$ cat config.mk
export PLATFORM = ihp-sg13g2
export DESIGN_NAME = pattern3_merge_pipe_flat
export DESIGN_NICKNAME = d
export VERILOG_FILES = /design/src/rtl/pattern3_merge_pipe_if.sv /design/src/rtl/pattern3_merge_pipe.sv /design/src/flat_wrapper.sv
export SDC_FILE = /design/constraint.sdc
export NUM_CORES = 1
export LEC_CHECK = 0
export BUFFER_PORTS_ARGS = -buffer_cell sg13g2_buf_2
export CAP_MARGIN = 20
export CORE_MARGIN = 35
export CORE_UTILIZATION = 55
export DETAILED_ROUTE_END_ITERATION = 16
export PLACE_DENSITY = 0.89
export SYNTH_ARGS = -nofsm -noshare
export SYNTH_HDL_FRONTEND = slang
export SYNTH_SLANG_ARGS = --single-unit
$ cat constraint.sdc
create_clock -name blif_clk_net -period 1.7 [get_ports blif_clk_net]
set_input_delay 0.085 -clock blif_clk_net [delete_from_list [all_inputs] [get_ports blif_clk_net]]
set_output_delay 0.085 -clock blif_clk_net [all_outputs]
set_load 0.1 [all_outputs]
$ cat src/rtl/pattern3_merge_pipe_if.sv
// Beat-level handshake and pattern-3 data bus; master = pattern source side, slave = merge pipe.
interface pattern3_merge_pipe_if #(
  parameter int WIDTH = 8
);
  logic             in_valid;
  logic             in_ready;
  logic [WIDTH-1:0] g1, g2, in2, in4, in5, in7, in8, in10, in11;
  logic             out_valid;
  logic             out_ready;
  logic [WIDTH-1:0] n_429_or_0, g78, n_576, n_102, n_547;

  modport master (
    output in_valid, g1, g2, in2, in4, in5, in7, in8, in10, in11, out_ready,
    input  in_ready, out_valid, n_429_or_0, g78, n_576, n_102, n_547
  );

  modport slave (
    input  in_valid, g1, g2, in2, in4, in5, in7, in8, in10, in11, out_ready,
    output in_ready, out_valid, n_429_or_0, g78, n_576, n_102, n_547
  );
endinterface

$ cat src/rtl/pattern3_merge_pipe.sv
// WIDTH-lane pattern-3 cell into a STAGES-slot elastic pipe; STAGES-cycle latency, stalls upstream only when full.
// PATTERN3_MERGE_PIPE_STATS_EN adds saturating transfer/stall counters.
module pattern3_merge_pipe #(
  parameter int WIDTH    = 8,
  parameter int STAGES   = 2,
  parameter bit G78_INIT = 1'b0
) (
  input  logic                blif_clk_net,
  input  logic                blif_reset_net,
  pattern3_merge_pipe_if.slave io
`ifdef PATTERN3_MERGE_PIPE_STATS_EN
  ,
  output logic [31:0]         stat_beats,
  output logic [31:0]         stat_stalls
`endif
);

  typedef struct packed {
    logic [WIDTH-1:0] n_429_or_0;
    logic [WIDTH-1:0] g78;
    logic [WIDTH-1:0] n_576;
    logic [WIDTH-1:0] n_102;
    logic [WIDTH-1:0] n_547;
  } res_t;

  res_t              in_res;
  logic [WIDTH-1:0]  n_431;
  logic [WIDTH-1:0]  hist_q, hist_d;
  logic [STAGES-1:0] vld_q, vld_d, drn, src_vld;
  logic [STAGES:0]   ld;
  res_t              slot_q  [STAGES];
  res_t              slot_d  [STAGES];
  res_t              src_dat [STAGES];
  logic              in_fire;

  always_comb begin
    in_res.n_429_or_0 = ~(io.g1 & ~io.in5);
    in_res.g78        = hist_q;
    in_res.n_576      = ~(io.in7 & ~io.g2 & io.in5);
    in_res.n_102      = ~io.g2;
    in_res.n_547      = ~(io.in11 & ~io.g2 & ~io.in10);
    n_431             = io.in8 | (io.in2 & ~io.in4 & io.g1);
  end

  // ld[STAGES] stands for the consumer, so every slot drains when the next one loads.
  always_comb begin
    ld         = '0;
    drn        = '0;
    ld[STAGES] = io.out_ready;
    for (int k = STAGES - 1; k >= 0; k--) begin
      drn[k] = vld_q[k] & ld[k+1];
      ld[k]  = ~vld_q[k] | drn[k];
    end
    in_fire = io.in_valid & ld[0];
  end

  always_comb begin
    src_vld[0] = io.in_valid;
    src_dat[0] = in_res;
    for (int k = 1; k < STAGES; k++) begin
      src_vld[k] = vld_q[k-1];
      src_dat[k] = slot_q[k-1];
    end
    vld_d = vld_q;
    for (int k = 0; k < STAGES; k++) begin
      slot_d[k] = slot_q[k];
      if (ld[k]) begin
        // An empty slot is kept zeroed so the output buses read 0 when idle.
        vld_d[k]  = src_vld[k];
        slot_d[k] = src_vld[k] ? src_dat[k] : '0;
      end
    end
    hist_d = in_fire ? n_431 : hist_q;
  end

  always_ff @(posedge blif_clk_net) begin
    if (blif_reset_net) begin
      vld_q  <= '0;
      hist_q <= {WIDTH{G78_INIT}};
      for (int k = 0; k < STAGES; k++) slot_q[k] <= '0;
    end else begin
      vld_q  <= vld_d;
      hist_q <= hist_d;
      for (int k = 0; k < STAGES; k++) slot_q[k] <= slot_d[k];
    end
  end

  assign io.in_ready   = ld[0];
  assign io.out_valid  = vld_q[STAGES-1];
  assign io.n_429_or_0 = slot_q[STAGES-1].n_429_or_0;
  assign io.g78        = slot_q[STAGES-1].g78;
  assign io.n_576      = slot_q[STAGES-1].n_576;
  assign io.n_102      = slot_q[STAGES-1].n_102;
  assign io.n_547      = slot_q[STAGES-1].n_547;

`ifdef PATTERN3_MERGE_PIPE_STATS_EN
  logic [31:0] stat_beats_q, stat_beats_d;
  logic [31:0] stat_stalls_q, stat_stalls_d;

  always_comb begin
    stat_beats_d  = stat_beats_q;
    stat_stalls_d = stat_stalls_q;
    if (vld_q[STAGES-1] & io.out_ready & (stat_beats_q != 32'hFFFF_FFFF))
      stat_beats_d = stat_beats_q + 32'd1;
    if (vld_q[STAGES-1] & ~io.out_ready & (stat_stalls_q != 32'hFFFF_FFFF))
      stat_stalls_d = stat_stalls_q + 32'd1;
  end

  always_ff @(posedge blif_clk_net) begin
    if (blif_reset_net) begin
      stat_beats_q  <= '0;
      stat_stalls_q <= '0;
    end else begin
      stat_beats_q  <= stat_beats_d;
      stat_stalls_q <= stat_stalls_d;
    end
  end

  assign stat_beats  = stat_beats_q;
  assign stat_stalls = stat_stalls_q;
`endif

endmodule
$ cat src/flat_wrapper.sv
// flat-port wrapper written by rule: the top's interface ports become plain ports
module pattern3_merge_pipe_flat 
#(
  parameter int WIDTH    = 8,
  parameter int STAGES   = 2,
  parameter bit G78_INIT = 1'b0
)
  (blif_clk_net, blif_reset_net, io_in_valid, io_g1, io_g2, io_in2, io_in4, io_in5, io_in7, io_in8, io_in10, io_in11, io_out_ready, io_in_ready, io_out_valid, io_n_429_or_0, io_g78, io_n_576, io_n_102, io_n_547);
  pattern3_merge_pipe_if #(.WIDTH(WIDTH)) io_i ();
  input  logic blif_clk_net;
  input  logic blif_reset_net;
  input wire logic [$bits(io_i.in_valid)-1:0] io_in_valid;
  input wire logic [$bits(io_i.g1)-1:0] io_g1;
  input wire logic [$bits(io_i.g2)-1:0] io_g2;
  input wire logic [$bits(io_i.in2)-1:0] io_in2;
  input wire logic [$bits(io_i.in4)-1:0] io_in4;
  input wire logic [$bits(io_i.in5)-1:0] io_in5;
  input wire logic [$bits(io_i.in7)-1:0] io_in7;
  input wire logic [$bits(io_i.in8)-1:0] io_in8;
  input wire logic [$bits(io_i.in10)-1:0] io_in10;
  input wire logic [$bits(io_i.in11)-1:0] io_in11;
  input wire logic [$bits(io_i.out_ready)-1:0] io_out_ready;
  output wire logic [$bits(io_i.in_ready)-1:0] io_in_ready;
  output wire logic [$bits(io_i.out_valid)-1:0] io_out_valid;
  output wire logic [$bits(io_i.n_429_or_0)-1:0] io_n_429_or_0;
  output wire logic [$bits(io_i.g78)-1:0] io_g78;
  output wire logic [$bits(io_i.n_576)-1:0] io_n_576;
  output wire logic [$bits(io_i.n_102)-1:0] io_n_102;
  output wire logic [$bits(io_i.n_547)-1:0] io_n_547;
  assign io_i.in_valid = io_in_valid;
  assign io_i.g1 = io_g1;
  assign io_i.g2 = io_g2;
  assign io_i.in2 = io_in2;
  assign io_i.in4 = io_in4;
  assign io_i.in5 = io_in5;
  assign io_i.in7 = io_in7;
  assign io_i.in8 = io_in8;
  assign io_i.in10 = io_in10;
  assign io_i.in11 = io_in11;
  assign io_i.out_ready = io_out_ready;
  assign io_in_ready = io_i.in_ready;
  assign io_out_valid = io_i.out_valid;
  assign io_n_429_or_0 = io_i.n_429_or_0;
  assign io_g78 = io_i.g78;
  assign io_n_576 = io_i.n_576;
  assign io_n_102 = io_i.n_102;
  assign io_n_547 = io_i.n_547;
  pattern3_merge_pipe #(.WIDTH(WIDTH), .STAGES(STAGES), .G78_INIT(G78_INIT)) u_core (.blif_clk_net(blif_clk_net), .blif_reset_net(blif_reset_net), .io(io_i));
endmodule
==> results of run 1 <==
repair_timing:
| item | CTS | global route |
|---|---|---|
| setup buffers | 0 | 0 |
| hold buffers | 23 | 2 |
| gates resized for setup | 0 | 0 |
| hold endpoints to repair | 20 | 1 |
final cells by class:
type	count	share of cell area, %
inverter	27	1.430
timing repair buffer	198	18.25
multi-input combinational	287	26.95
sequential	90	42.89
clock inverter	6	0.3177
tie	90	6.354
clock buffer	17	3.812
registers in the layout (all words and copies together), names as in the netlist:
name and flops:
u_core.vld_q 2, u_core.hist_q 8, u_core.slot_q 80
tightest hold or removal path: cells and delay by family:
family	cells	cell delay, ps
simple gates	1	80
buf+inv	1	70
compound gates	1	60
where the power goes:
group	internal (mW)	total [mW]	switching (mW)
Sequential	2.95	2.98	0.0280
Clock	0.720	1.24	0.517
Combinational	0.147	0.369	0.221
Total	3.81	4.58	0.766
placed cells by master, fill, tap and decap left out:
cell type and n:
nand2b_1 9, buf_4 1, o21ai_1 8, dfrbpq_1 90, a21o_1 8, and4_1 8
buf_8 16, nand3b_1 25, inv_1 33, nand4_1 8, buf_1 56, dlygate4sd3_1 25
tiehi 90, nor3_1 16, a21oi_1 74, and3_1 1, nor3_2 8, nand2_1 40
nand3_1 81, nor2b_1 1, buf_2 117
cells in the mapped netlist:
library cell  number
a21o_1             8
a21oi_1           74
and3_1             1
and4_1             8
buf_1             53
buf_2             15
buf_4              8
buf_8              7
dfrbpq_1          90
inv_1             27
nand2_1           40
nand2b_1           9
nand3_1           81
nand3b_1          25
nand4_1            8
nor2b_1            1
nor3_1            16
nor3_2             8
o21ai_1            8
tiehi              1
how the worst max path moves through the flow:
stage | cells past startpoint | to | slack [ps]
2_1_floorplan | 5 | u_core.hist_q[3] | 500
3_3_place_gp | 5 | u_core.slot_q[0][32] | 600
3_5_place_dp | 5 | u_core.slot_q[0][32] | 560
4_1_cts | 5 | io_in_ready | 260
5_1_grt | 5 | io_in_ready | 150
6_report | 5 | io_in_ready | 270
logic make-up after synthesis:
logic type	count (synthesis)	share of synthesized area, %
and+or+nand+nor	197	23.66
AOI/OAI and AO/OA	90	10.39
DFF	90	54.19
buffers and inverters	110	11.66
other	1	0.08921
layer usage:
layer   track usage (%)  vias to the layer above  share of wire (%)
Metal1                -                     2073                  -
Metal2            19.86                     1925                 53
Metal3            11.63                      189                 42
Metal4                0                        8                5.4
Metal5                0                        -              0.076
through the flow:
stage	cell area [µm²]	setup WS, ps	hold slack [ps]
after floorplan	8782	497.5	226.4
after global placement	9448	602.1	265.6
after detailed placement	9448	560.9	265.6
after CTS	10250	255.9	0.5707
after global routing	10280	154.1	4.280
final	10280	265.5	4.985
==> key figures, run 1 <==
Routing
  • DRT iter0 DRCs: approximately 320
  • DRT antenna net count: 0
  • Routed length per placed instance: about 30 µm
  • Metal4 Wirelength: around 1100 µm
  • Vias post-DR: 4195
  • Total Wirelength: between 20000 and 25000 µm
  • Metal3 wire length: between 8000 and 9000 µm
  • WL Metal2: ~11000 µm
  • Vias per cell: 5.867
  • First-pass DRT Iterations: 5
  • Number of remaining DRC errors: 0

Synthesis
  • Post-Syn Area: approximately 8000 µm²
  • Yosys reg bits: 90
  • Synth warnings: 1
  • Ranking of synthesized cells by area: dfrbpq_1 (54%), nand3_1 (9.0%), a21oi_1 (8.3%)
  • Post-synthesis sequential area ratio: between 50% and 60%
  • Synth top area share: 54.19%
  • Syn_area_per_cell: ~17 µm²
  • Synth unique cells: 20
  • Largest area contributor in the netlist: dfrbpq_1
  • Post-synthesis instance total: between 400 and 500

STA
  • Fin. Hold Viols: 0
  • Setup repair after global routing missed its margin: false
  • Setup TNS: 0 ps
  • Max-fanout violation count: 1
  • Final worst path period share: a little over four fifths
  • Fmax achieved: between 600 and 700 MHz
  • Worst-margin pin slew: a little under 400 ps
  • Rel. slew slack: between 80% and 90%
  • Setup violators final: 0
  • Final Skew: between 7 and 8 ps
  • Fin. max-slew vios: 0
  • Minimum clock period: approximately 1400 ps

GRT
  • Total grt overflow: 0
  • Vias in the first global route: 4178
  • Largest net degree at the start of global routing: 17
  • Initial antenna violation count: 0
  • Total GRT Usage: 7.657%
  • First-pass GRT wire length: roughly 31000 µm

Clock network
  • CTS tree: built
  • Clk Latency, worst-skew pair: about 340 ps
  • Sink Count: 90
  • Clock root buffer: buf_4
  • CTS max path bufs: 2
  • Clock Pin Slew Worst Setup and Hold Paths: about 30 ps
  • Htree depth: 4
  • Total CTS buffers: 17

Finish
  • P&R area growth vs syn: 26.36%
  • Layout Cells excl Fill: 715
  • Final core utilization: just over 70%
  • Final nets: about 800
  • Ratio of cells with drive above 1 in the final layout: between 10% and 20%
  • N_diodes: 0
  • Multi-input gate area: 2771 µm²
  • Register Area: around 4400 µm²
  • Fillers: approximately 620

Worst setup path
  • Crit path kind: flip-flop to output port
  • CP Launch Type: flip-flop
  • R2r worst-path depth: 5
  • Most common cell on crit path: buf_1
  • Register-to-Register Setup Slack: around 440 ps
  • Max stage delay on crit path: roughly 260 ps
  • Worst reg2reg endpoint: u_core.slot_q[0][4]
  • Setup crit start: u_core.vld_q[0]
  • Critical Path Sink Type: output port
  • Req. time, crit path: ~1600 ps
  • Family with the most delay on the worst path: buffers and inverters
  • Arrival time worst endpoint: roughly 1400 ps
  • Crit-path cells: nand3b_1 > buf_1 > buf_1 > buf_1 > buf_2
  • FF-to-FF Start: u_core.vld_q[1]
  • CP max stage cell: buf_2
  • Crit path buf inv count: 4
  • Critical path fanouts, max: 8

Status
  • Failing checks: fanout limit
  • Status: complete, but fails checks

Hold path
  • Cell count of the worst hold path: 3
  • Hold Crit Start: io_g2[2]
  • Hold Path End: u_core.slot_q[0][10]
  • Hold/Removal Path Class: input port to flip-flop

Floorplanning
  • Row count: 31
  • Tap Cells: 0
  • Die width: approximately 190 µm
  • I/O pins: 118
  • Die height: 191.6 µm
  • Die area: about 37000 µm²
  • Starting Density: a little under three fifths
  • Core Area: between 10000 and 15000 µm²

Pwr
  • Pleak: about 310 nW
  • Power Dens Cells: 445.6 nW/µm²
  • Total power: ~4.6 mW
  • VDD IR max: roughly 5.6 mV

Place
  • Final GP Congestion: ~0.59
  • Port Buffer Count: approximately 120
  • Placed Cells: about 670
  • DP Wirelength: between 15000 and 20000 µm

Run
  • MaxCap Viol Count: 0
(Power assumes the default switching activity.)
==> inputs of run 2 (changes only) <==
--- a/config.mk
+++ b/config.mk
@@ -5,12 +5,13 @@
 export SDC_FILE = /design/constraint.sdc
 export NUM_CORES = 1
 export LEC_CHECK = 0
+export ABC_AREA = 1
 export BUFFER_PORTS_ARGS = -buffer_cell sg13g2_buf_2
 export CAP_MARGIN = 20
 export CORE_MARGIN = 35
-export CORE_UTILIZATION = 55
+export CORE_UTILIZATION = 54
 export DETAILED_ROUTE_END_ITERATION = 16
-export PLACE_DENSITY = 0.89
+export PLACE_DENSITY = 0.88
 export SYNTH_ARGS = -nofsm -noshare
 export SYNTH_HDL_FRONTEND = slang
 export SYNTH_SLANG_ARGS = --single-unit
==> constraint.sdc (replaced) <==
create_clock -name blif_clk_net -period 1.4 [get_ports blif_clk_net]
set_input_delay 0.07 -clock blif_clk_net [delete_from_list [all_inputs] [get_ports blif_clk_net]]
set_output_delay 0.07 -clock blif_clk_net [all_outputs]
set_load 0.1 [all_outputs]
==> run 2 against run 1 <==
Against the previous run: the run still ends with fanout limit unresolved; critical path depth up 1; register-to-register slack worse by 310 ps; clock power grew 21%; design area decreased by 0.57%; first-iteration DRC count decreased by 45%; worst setup slack worse by 130 ps; combinational power increased by 18%; global-route usage decreased by 0.72 points; cell count increased by 4.1%; largest power group unchanged.
==> key figures, run 2 <==
Routing
  • Number of remaining DRC errors: 0 (unchanged)
  • DRT antenna net count: 0 (unchanged)
  • DRT iter0 DRCs: 173 (-45%)
  • Routed length per placed instance: 25.89 µm (-12%)
  • Vias post-DR: 3814 (-9.1%)
  • Vias per cell: 5.126 (-13%)
  • Metal4 Wirelength: 538 µm (-53%)
  • Metal3 wire length: 8553 µm (-3.4%)
  • First-pass DRT Iterations: 4 (-1)
  • WL Metal2: 10170 µm (-8.3%)
  • Total Wirelength: 19270 µm (-8.7%)

Synthesis
  • Synth top area share: 55.34% (+1.1 points)
  • Post-synthesis xor/xnor area fraction: 0% (unchanged)
  • Synth unique cells: 17 (-15%)
  • Syn_area_per_cell: 15.59 µm² (-6.5%)
  • Synth top cells by count: nand2_1 (125), dfrbpq_1 (90), a21oi_1 (82)
  • Mux cell area share after synthesis: 0% (unchanged)
  • Main combinational cell family by area after synthesis: simple AND/OR/NAND/NOR gates
  • Simple-gate portion of the synthesized area: 24.25% (+0.59 points)
  • Synth warnings: 1 (unchanged)
  • Largest area contributor in the netlist: dfrbpq_1
  • Most common cell in the netlist: nand2_1
  • Post-synthesis instance total: 511 (+4.7%)
  • Yosys reg bits: 90 (unchanged)
  • Complex-gate fraction of the synthesized area: 9.451% (-0.94 points)
  • Ranking of synthesized cells by area: dfrbpq_1 (55%), nand2_1 (11%), a21oi_1 (9.3%)
  • Post-Syn Area: 7967 µm² (-2.1%)
  • Main synth FF type: dfrbpq_1
  • Post-synthesis sequential area ratio: 55.34% (+1.1 points)

STA
  • Minimum clock period: between 1000 and 1500 ps
  • Fmax achieved: roughly 790 MHz
  • Final Skew: 6.516 ps (-0.8105 ps)
  • Rel. slew slack: 89.94% (+5.4 points)
  • Setup violators final: 0 (unchanged)
  • Setup TNS: 0 ps (unchanged)
  • Worst-margin pin slew: 252.3 ps (-135.1 ps)
  • Fin. max-slew vios: 0 (unchanged)
  • Max-fanout violation count: 1 (unchanged)
  • Fin. Hold Viols: 0 (unchanged)
  • Final worst path period share: roughly nine tenths
  • Setup repair after global routing missed its margin: false

Clock network
  • CTS tree: built
  • Sink Count: 90 (unchanged)
  • Clock root buffer: buf_4
  • Clk Latency, worst-skew pair: 340 ps (about the same)
  • Clock Pin Slew Worst Setup and Hold Paths: 40 ps (about the same)
  • CTS max path bufs: 2 (unchanged)
  • Total CTS buffers: 17 (unchanged)
  • Htree depth: 4 (unchanged)

Floorplanning
  • Die width: 191.5 µm (about the same)
  • Die area: 36660 µm² (-0.17%)
  • Tap Cells: 0 (unchanged)
  • Starting Density: 56.21% (-0.96 points)
  • Row count: 31 (unchanged)
  • I/O pins: 118 (unchanged)
  • Core Area: 14170 µm² (-0.39%)
  • Die height: 191.5 µm (about the same)

Worst setup path
  • R2r worst-path depth: 6 (+1)
  • Register-to-Register Setup Slack: 130 ps (-310 ps)
  • Worst reg2reg endpoint: u_core.slot_q[0][32]
  • FF-to-FF Start: u_core.vld_q[1]
  • Critical Path Sink Type: flip-flop
  • CP Launch Type: flip-flop
  • Arrival time worst endpoint: 1480 ps (+130 ps)
  • Req. time, crit path: 1610 ps (about the same)
  • Critical path fanouts, max: 6 (-2)
  • Setup crit start: u_core.vld_q[1]
  • Crit path kind: flip-flop to flip-flop

Finish
  • P&R area growth vs syn: 28.31%
  • N_diodes: 0 (unchanged)
  • Register Area: 4409 µm² (unchanged)
  • Post-route cell area: 10220 µm² (-0.57%)
  • Flip-flop count of the largest register after layout: 80 (unchanged)
  • Commonest non-fill, non-tap cell in the layout: nand2_1
  • Ratio of cells with drive above 1 in the final layout: 21.24% (+1.4 points)
  • Final core utilization: 72.12% (-0.12 points)
  • Commonest cells after routing, fill and taps aside: nand2_1 (125), buf_2 (120), dfrbpq_1 (90), tiehi (90), a21oi_1 (82)
  • Final nets: 816 (+3.7%)
  • Largest registers: u_core.slot_q (80), u_core.hist_q (8), u_core.vld_q (2)
  • Largest Register: u_core.slot_q
  • Multi-input gate area: 2685 µm² (-3.1%)
  • Fillers: 649 (+4.0%)

Hold path
  • Hold Path End: u_core.slot_q[0][7]
  • Hold/Removal Path Class: input port to flip-flop
  • Cell count of the worst hold path: 4 (+1)
  • Hold Crit Start: io_in11[7]

Pwr
  • Power Dens Cells: 542.9 nW/µm² (+22%)
  • Pleak: 310.1 nW (-0.98%)
  • Total power: 5.550 mW (+21%)
  • VDD IR max: 13.01 mV (+130%)

GRT
  • Total GRT Usage: 6.938% (-0.72 points)
  • First-pass GRT wire length: 28380 µm (-8.7%)
  • Largest net degree at the start of global routing: 17 (unchanged)
  • Vias in the first global route: 3975 (-4.9%)
  • Initial antenna violation count: 0 (unchanged)
  • Total grt overflow: 0 (unchanged)

Place
  • Port Buffer Count: 117 (unchanged)
  • Placed cell area: 9359 µm² (-0.94%)
  • DP Wirelength: 15780 µm (-6.1%)
  • Final GP Congestion: 0.6235 (+5.3%)

Status
  • Failing checks: fanout limit
  • Status: complete, but fails checks

Run
  • MaxCap Viol Count: 0 (unchanged)
## run 2: routing by layer
layer / global-route usage [%] / share of wire, %
Metal5: 0 / 0
Metal3: 11.05 / 44
Metal4: 0.08322 / 2.8
Metal2: 17.25 / 53
## run 2: power by group
part / internal [mW] / switching [mW]
sequential: 3.58 / 0.0320
combinational: 0.179 / 0.258
clock: 0.875 / 0.627
total: 4.63 / 0.918
## run 2: area by class of cell
class | count | share of cell area (%)
flip-flops and latches | 90 | 43.13
multi-input cells | 318 | 26.27
clock buffers | 17 | 3.834
inverters | 30 | 1.686
tie cells | 90 | 6.390
repair buffers | 193 | 18.37
clock inverters | 6 | 0.3195
## run 2: critical path: stages (launching register included)
cell	delay, ps
dfrbpq_1	200
nand3_1	70
buf_1	150
buf_1	160
nand3_1	100
dlygate4sd3_1	410
a21oi_1	60
## run 2: what timing repair did
action / in CTS / in global routing
gates resized for setup: 0 / 0
hold buffers: 24 / 2
setup buffers: 0 / 2
setup endpoints to repair: 0 / 1
endpoints found under the hold margin: 21 / 2
## run 2: worst max path at each step
stage | end | depth (start not counted)
2_1_floorplan | u_core.slot_q[0][31] | 5
3_3_place_gp | u_core.slot_q[0][45] | 7
3_5_place_dp | u_core.slot_q[0][4] | 6
4_1_cts | u_core.slot_q[0][32] | 6
5_1_grt | u_core.slot_q[0][32] | 6
6_report | u_core.slot_q[0][32] | 6
## run 2: stage by stage
step           hold WS, ps  cells  setup slack (ps)
2_1_floorplan        207.7    600             146.9
3_3_place_gp         251.1    693             402.0
3_5_place_dp         254.8    693             304.1
4_1_cts              1.671    740             35.78
5_1_grt            -0.2425    744             45.22
6_report             7.448    744             132.1
## run 2: cells by family (layout without fill, tap and decap cells)
kind of cell | after synthesis | in the layout
flip-flops | 90 | 90
buffers and inverters | 102 | 246
other | 1 | 90
AND/OR/NAND/NOR | 235 | 235
AO/OA/AOI/OAI | 83 | 83
==> inputs of run 3 (changes only) <==
--- a/config.mk
+++ b/config.mk
@@ -11,6 +11,7 @@
 export CORE_MARGIN = 35
 export CORE_UTILIZATION = 54
 export DETAILED_ROUTE_END_ITERATION = 16
+export MAX_ROUTING_LAYER = Metal4
 export PLACE_DENSITY = 0.88
 export SYNTH_ARGS = -nofsm -noshare
 export SYNTH_HDL_FRONTEND = slang
==> run 3 against run 2 <==
Against the previous run: the flow still finishes with violations (fanout limit); clock skew increased by 4.6 ps; design area is the same; clock-buffer cell count is the same; fmax grew 0.56%; die area unchanged; global-route usage rose by 2.7 points; sequential share of layout area did not move; critical path type unchanged; critical endpoint unchanged.
==> key figures, run 3 (same netlist as run 2, synthesis figures left out) <==
Pwr
  • Power Dens Cells: 542.9 nW/µm² (about the same)
  • VDD IR max: 12.95 mV (-0.52%)
  • Total power: 5.550 mW (about the same)
  • Pleak: 310.1 nW (unchanged)

Worst setup path
  • Max stage delay on crit path: 410 ps (about the same)
  • Crit path kind: flip-flop to flip-flop
  • CP Launch Type: flip-flop
  • R2r worst-path depth: 6 (unchanged)
  • Crit path buf inv count: 3 (unchanged)
  • Family with the most delay on the worst path: buffers and inverters
  • CP max stage cell: dlygate4sd3_1
  • FF-to-FF Start: u_core.vld_q[1]
  • Critical Path Sink Type: flip-flop
  • Worst reg2reg endpoint: u_core.slot_q[0][32]
  • Req. time, crit path: 1610 ps (about the same)
  • Register-to-Register Setup Slack: 140 ps (about the same)
  • Crit-path cells: nand3_1 > buf_1 > buf_1 > nand3_1 > dlygate4sd3_1 > a21oi_1
  • Critical path fanouts, max: 6 (unchanged)
  • Arrival time worst endpoint: 1480 ps (about the same)
  • Crit path depth: 6 (unchanged)

Finish
  • Final nets: 816 (unchanged)
  • N_diodes: 0 (unchanged)
  • Flip-flop count of the largest register after layout: 80 (unchanged)
  • Commonest cells after routing, fill and taps aside: nand2_1 (125), buf_2 (120), dfrbpq_1 (90), tiehi (90), a21oi_1 (82)
  • Layout Cells excl Fill: 744 (unchanged)
  • P&R area growth vs syn: 28.31% (unchanged)
  • Largest registers: u_core.slot_q (80), u_core.hist_q (8), u_core.vld_q (2)
  • Ratio of cells with drive above 1 in the final layout: 21.24% (unchanged)
  • Post-route cell area: 10220 µm² (unchanged)
  • Commonest non-fill, non-tap cell in the layout: nand2_1
  • Largest Register: u_core.slot_q

Floorplanning
  • Core Area: 14170 µm² (unchanged)
  • Tap Cells: 0 (unchanged)
  • Row count: 31 (unchanged)
  • Die area: 36660 µm² (unchanged)
  • I/O pins: 118 (unchanged)
  • Starting Density: 56.21% (unchanged)
  • Die height: 191.5 µm (unchanged)
  • Die width: 191.5 µm (unchanged)

Run
  • MaxCap Viol Count: 0 (unchanged)

GRT
  • Vias in the first global route: 3994 (+0.48%)
  • Total GRT Usage: 9.615% (+2.7 points)
  • Initial antenna violation count: 0 (unchanged)
  • Largest net degree at the start of global routing: 17 (unchanged)
  • Total grt overflow: 0 (unchanged)
  • First-pass GRT wire length: 28530 µm (+0.53%)

STA
  • Final Skew: 11.12 ps (+4.602 ps)
  • Fin. max-slew vios: 0 (unchanged)
  • Rel. slew slack: 89.98% (about the same)
  • Fin. Hold Viols: 0 (unchanged)
  • Worst-margin pin slew: 251.4 ps (-0.9313 ps)
  • Max-fanout violation count: 1 (unchanged)
  • Setup violators final: 0 (unchanged)
  • Setup repair after global routing missed its margin: false
  • Final worst path period share: 90.06% (-0.50 points)
  • Setup TNS: 0 ps (unchanged)
  • Fmax achieved: 793.1 MHz (+0.56%)
  • Minimum clock period: 1261 ps (-7.011 ps)

Routing
  • DRT antenna net count: 0 (unchanged)
  • Vias post-DR: 3818 (+0.10%)
  • Routed length per placed instance: 25.96 µm (+0.25%)
  • Vias per cell: 5.132 (+0.10%)
  • Total Wirelength: 19310 µm (+0.25%)
  • DRT iter0 DRCs: 130 (-25%)
  • First-pass DRT Iterations: 4 (unchanged)
  • Number of remaining DRC errors: 0 (unchanged)

Clock network
  • CTS max path bufs: 2 (unchanged)
  • Clock root buffer: buf_4
  • Clk Latency, worst-skew pair: 340 ps (about the same)
  • Total CTS buffers: 17 (unchanged)
  • CTS tree: built
  • Clock Pin Slew Worst Setup and Hold Paths: 40 ps (about the same)
  • Htree depth: 4 (unchanged)
  • Sink Count: 90 (unchanged)

Hold path
  • Cell count of the worst hold path: 5 (+1)
  • Hold/Removal Path Class: input port to flip-flop
  • Hold Path End: u_core.hist_q[7]
  • Hold Crit Start: io_in2[7]

Status
  • Status: complete, but fails checks
  • Failing checks: fanout limit

Place
  • Placed cell area: 9359 µm² (unchanged)
  • Final GP Congestion: 0.7849 (+26%)
  • DP Wirelength: 15780 µm (unchanged)
  • Port Buffer Count: 117 (unchanged)
  • Placed Cells: 693 (unchanged)
-- run 3: layer usage --
metal	vias to the layer above	routed length (µm)	track usage, %
Metal5	-	0	-
Metal4	0	517	0.08322
Metal3	92	8480	10.85
Metal2	1672	10320	17.60
Metal1	2054	-	-
-- run 3: worst max-delay path by stage --
stage / slack, ps / startpoint / end
floorplan: 150 / u_core.vld_q[1] / u_core.slot_q[0][31]
global placement: 400 / u_core.vld_q[1] / u_core.slot_q[0][45]
detailed placement: 300 / u_core.vld_q[1] / u_core.slot_q[0][4]
CTS: 40 / u_core.vld_q[1] / u_core.slot_q[0][32]
global route: 50 / u_core.vld_q[1] / u_core.slot_q[0][32]
finish: 140 / u_core.vld_q[1] / u_core.slot_q[0][32]
-- run 3: report_power, final --
part / switching (mW) / internal (mW) / total, mW
Sequential: 0.0324 / 3.58 / 3.61
Combinational: 0.259 / 0.179 / 0.437
Clock: 0.627 / 0.874 / 1.50
-- run 3: area by class of cell --
class	instances	area (µm²)
clock buffers	17	391.9
clock inverters	6	32.66
fillers	649	3952
inverters	30	172.4
multi-input cells	318	2685
flip-flops and latches	90	4409
tie cells	90	653.2
repair buffers	193	1878
-- run 3: worst min-delay path, cell delays in order --
cell	delay, ps
buf_2	60
nand3b_1	40
nand2b_1	50
nor2_1	60
nor2_1	40
-- run 3: stage by stage --
| step | worst slack (ps) | utilization [%] | hold WS [ps] |
|---|---|---|---|
| after floorplan | 146.9 | - | 207.7 |
| after global placement | 402.0 | 66.03 | 251.1 |
| after detailed placement | 304.1 | 66.03 | 254.8 |
| after CTS | 35.78 | 71.79 | 1.671 |
| after global routing | 47.53 | 72.12 | -0.9837 |
| final | 139.1 | 72.12 | 7.818 |
-- run 3: repair_timing --
action,CTS,global route
gates resized for setup,0,0
setup buffers,0,2
hold buffers,24,2
endpoints found under the setup margin,0,1
endpoints found under the hold margin,21,2
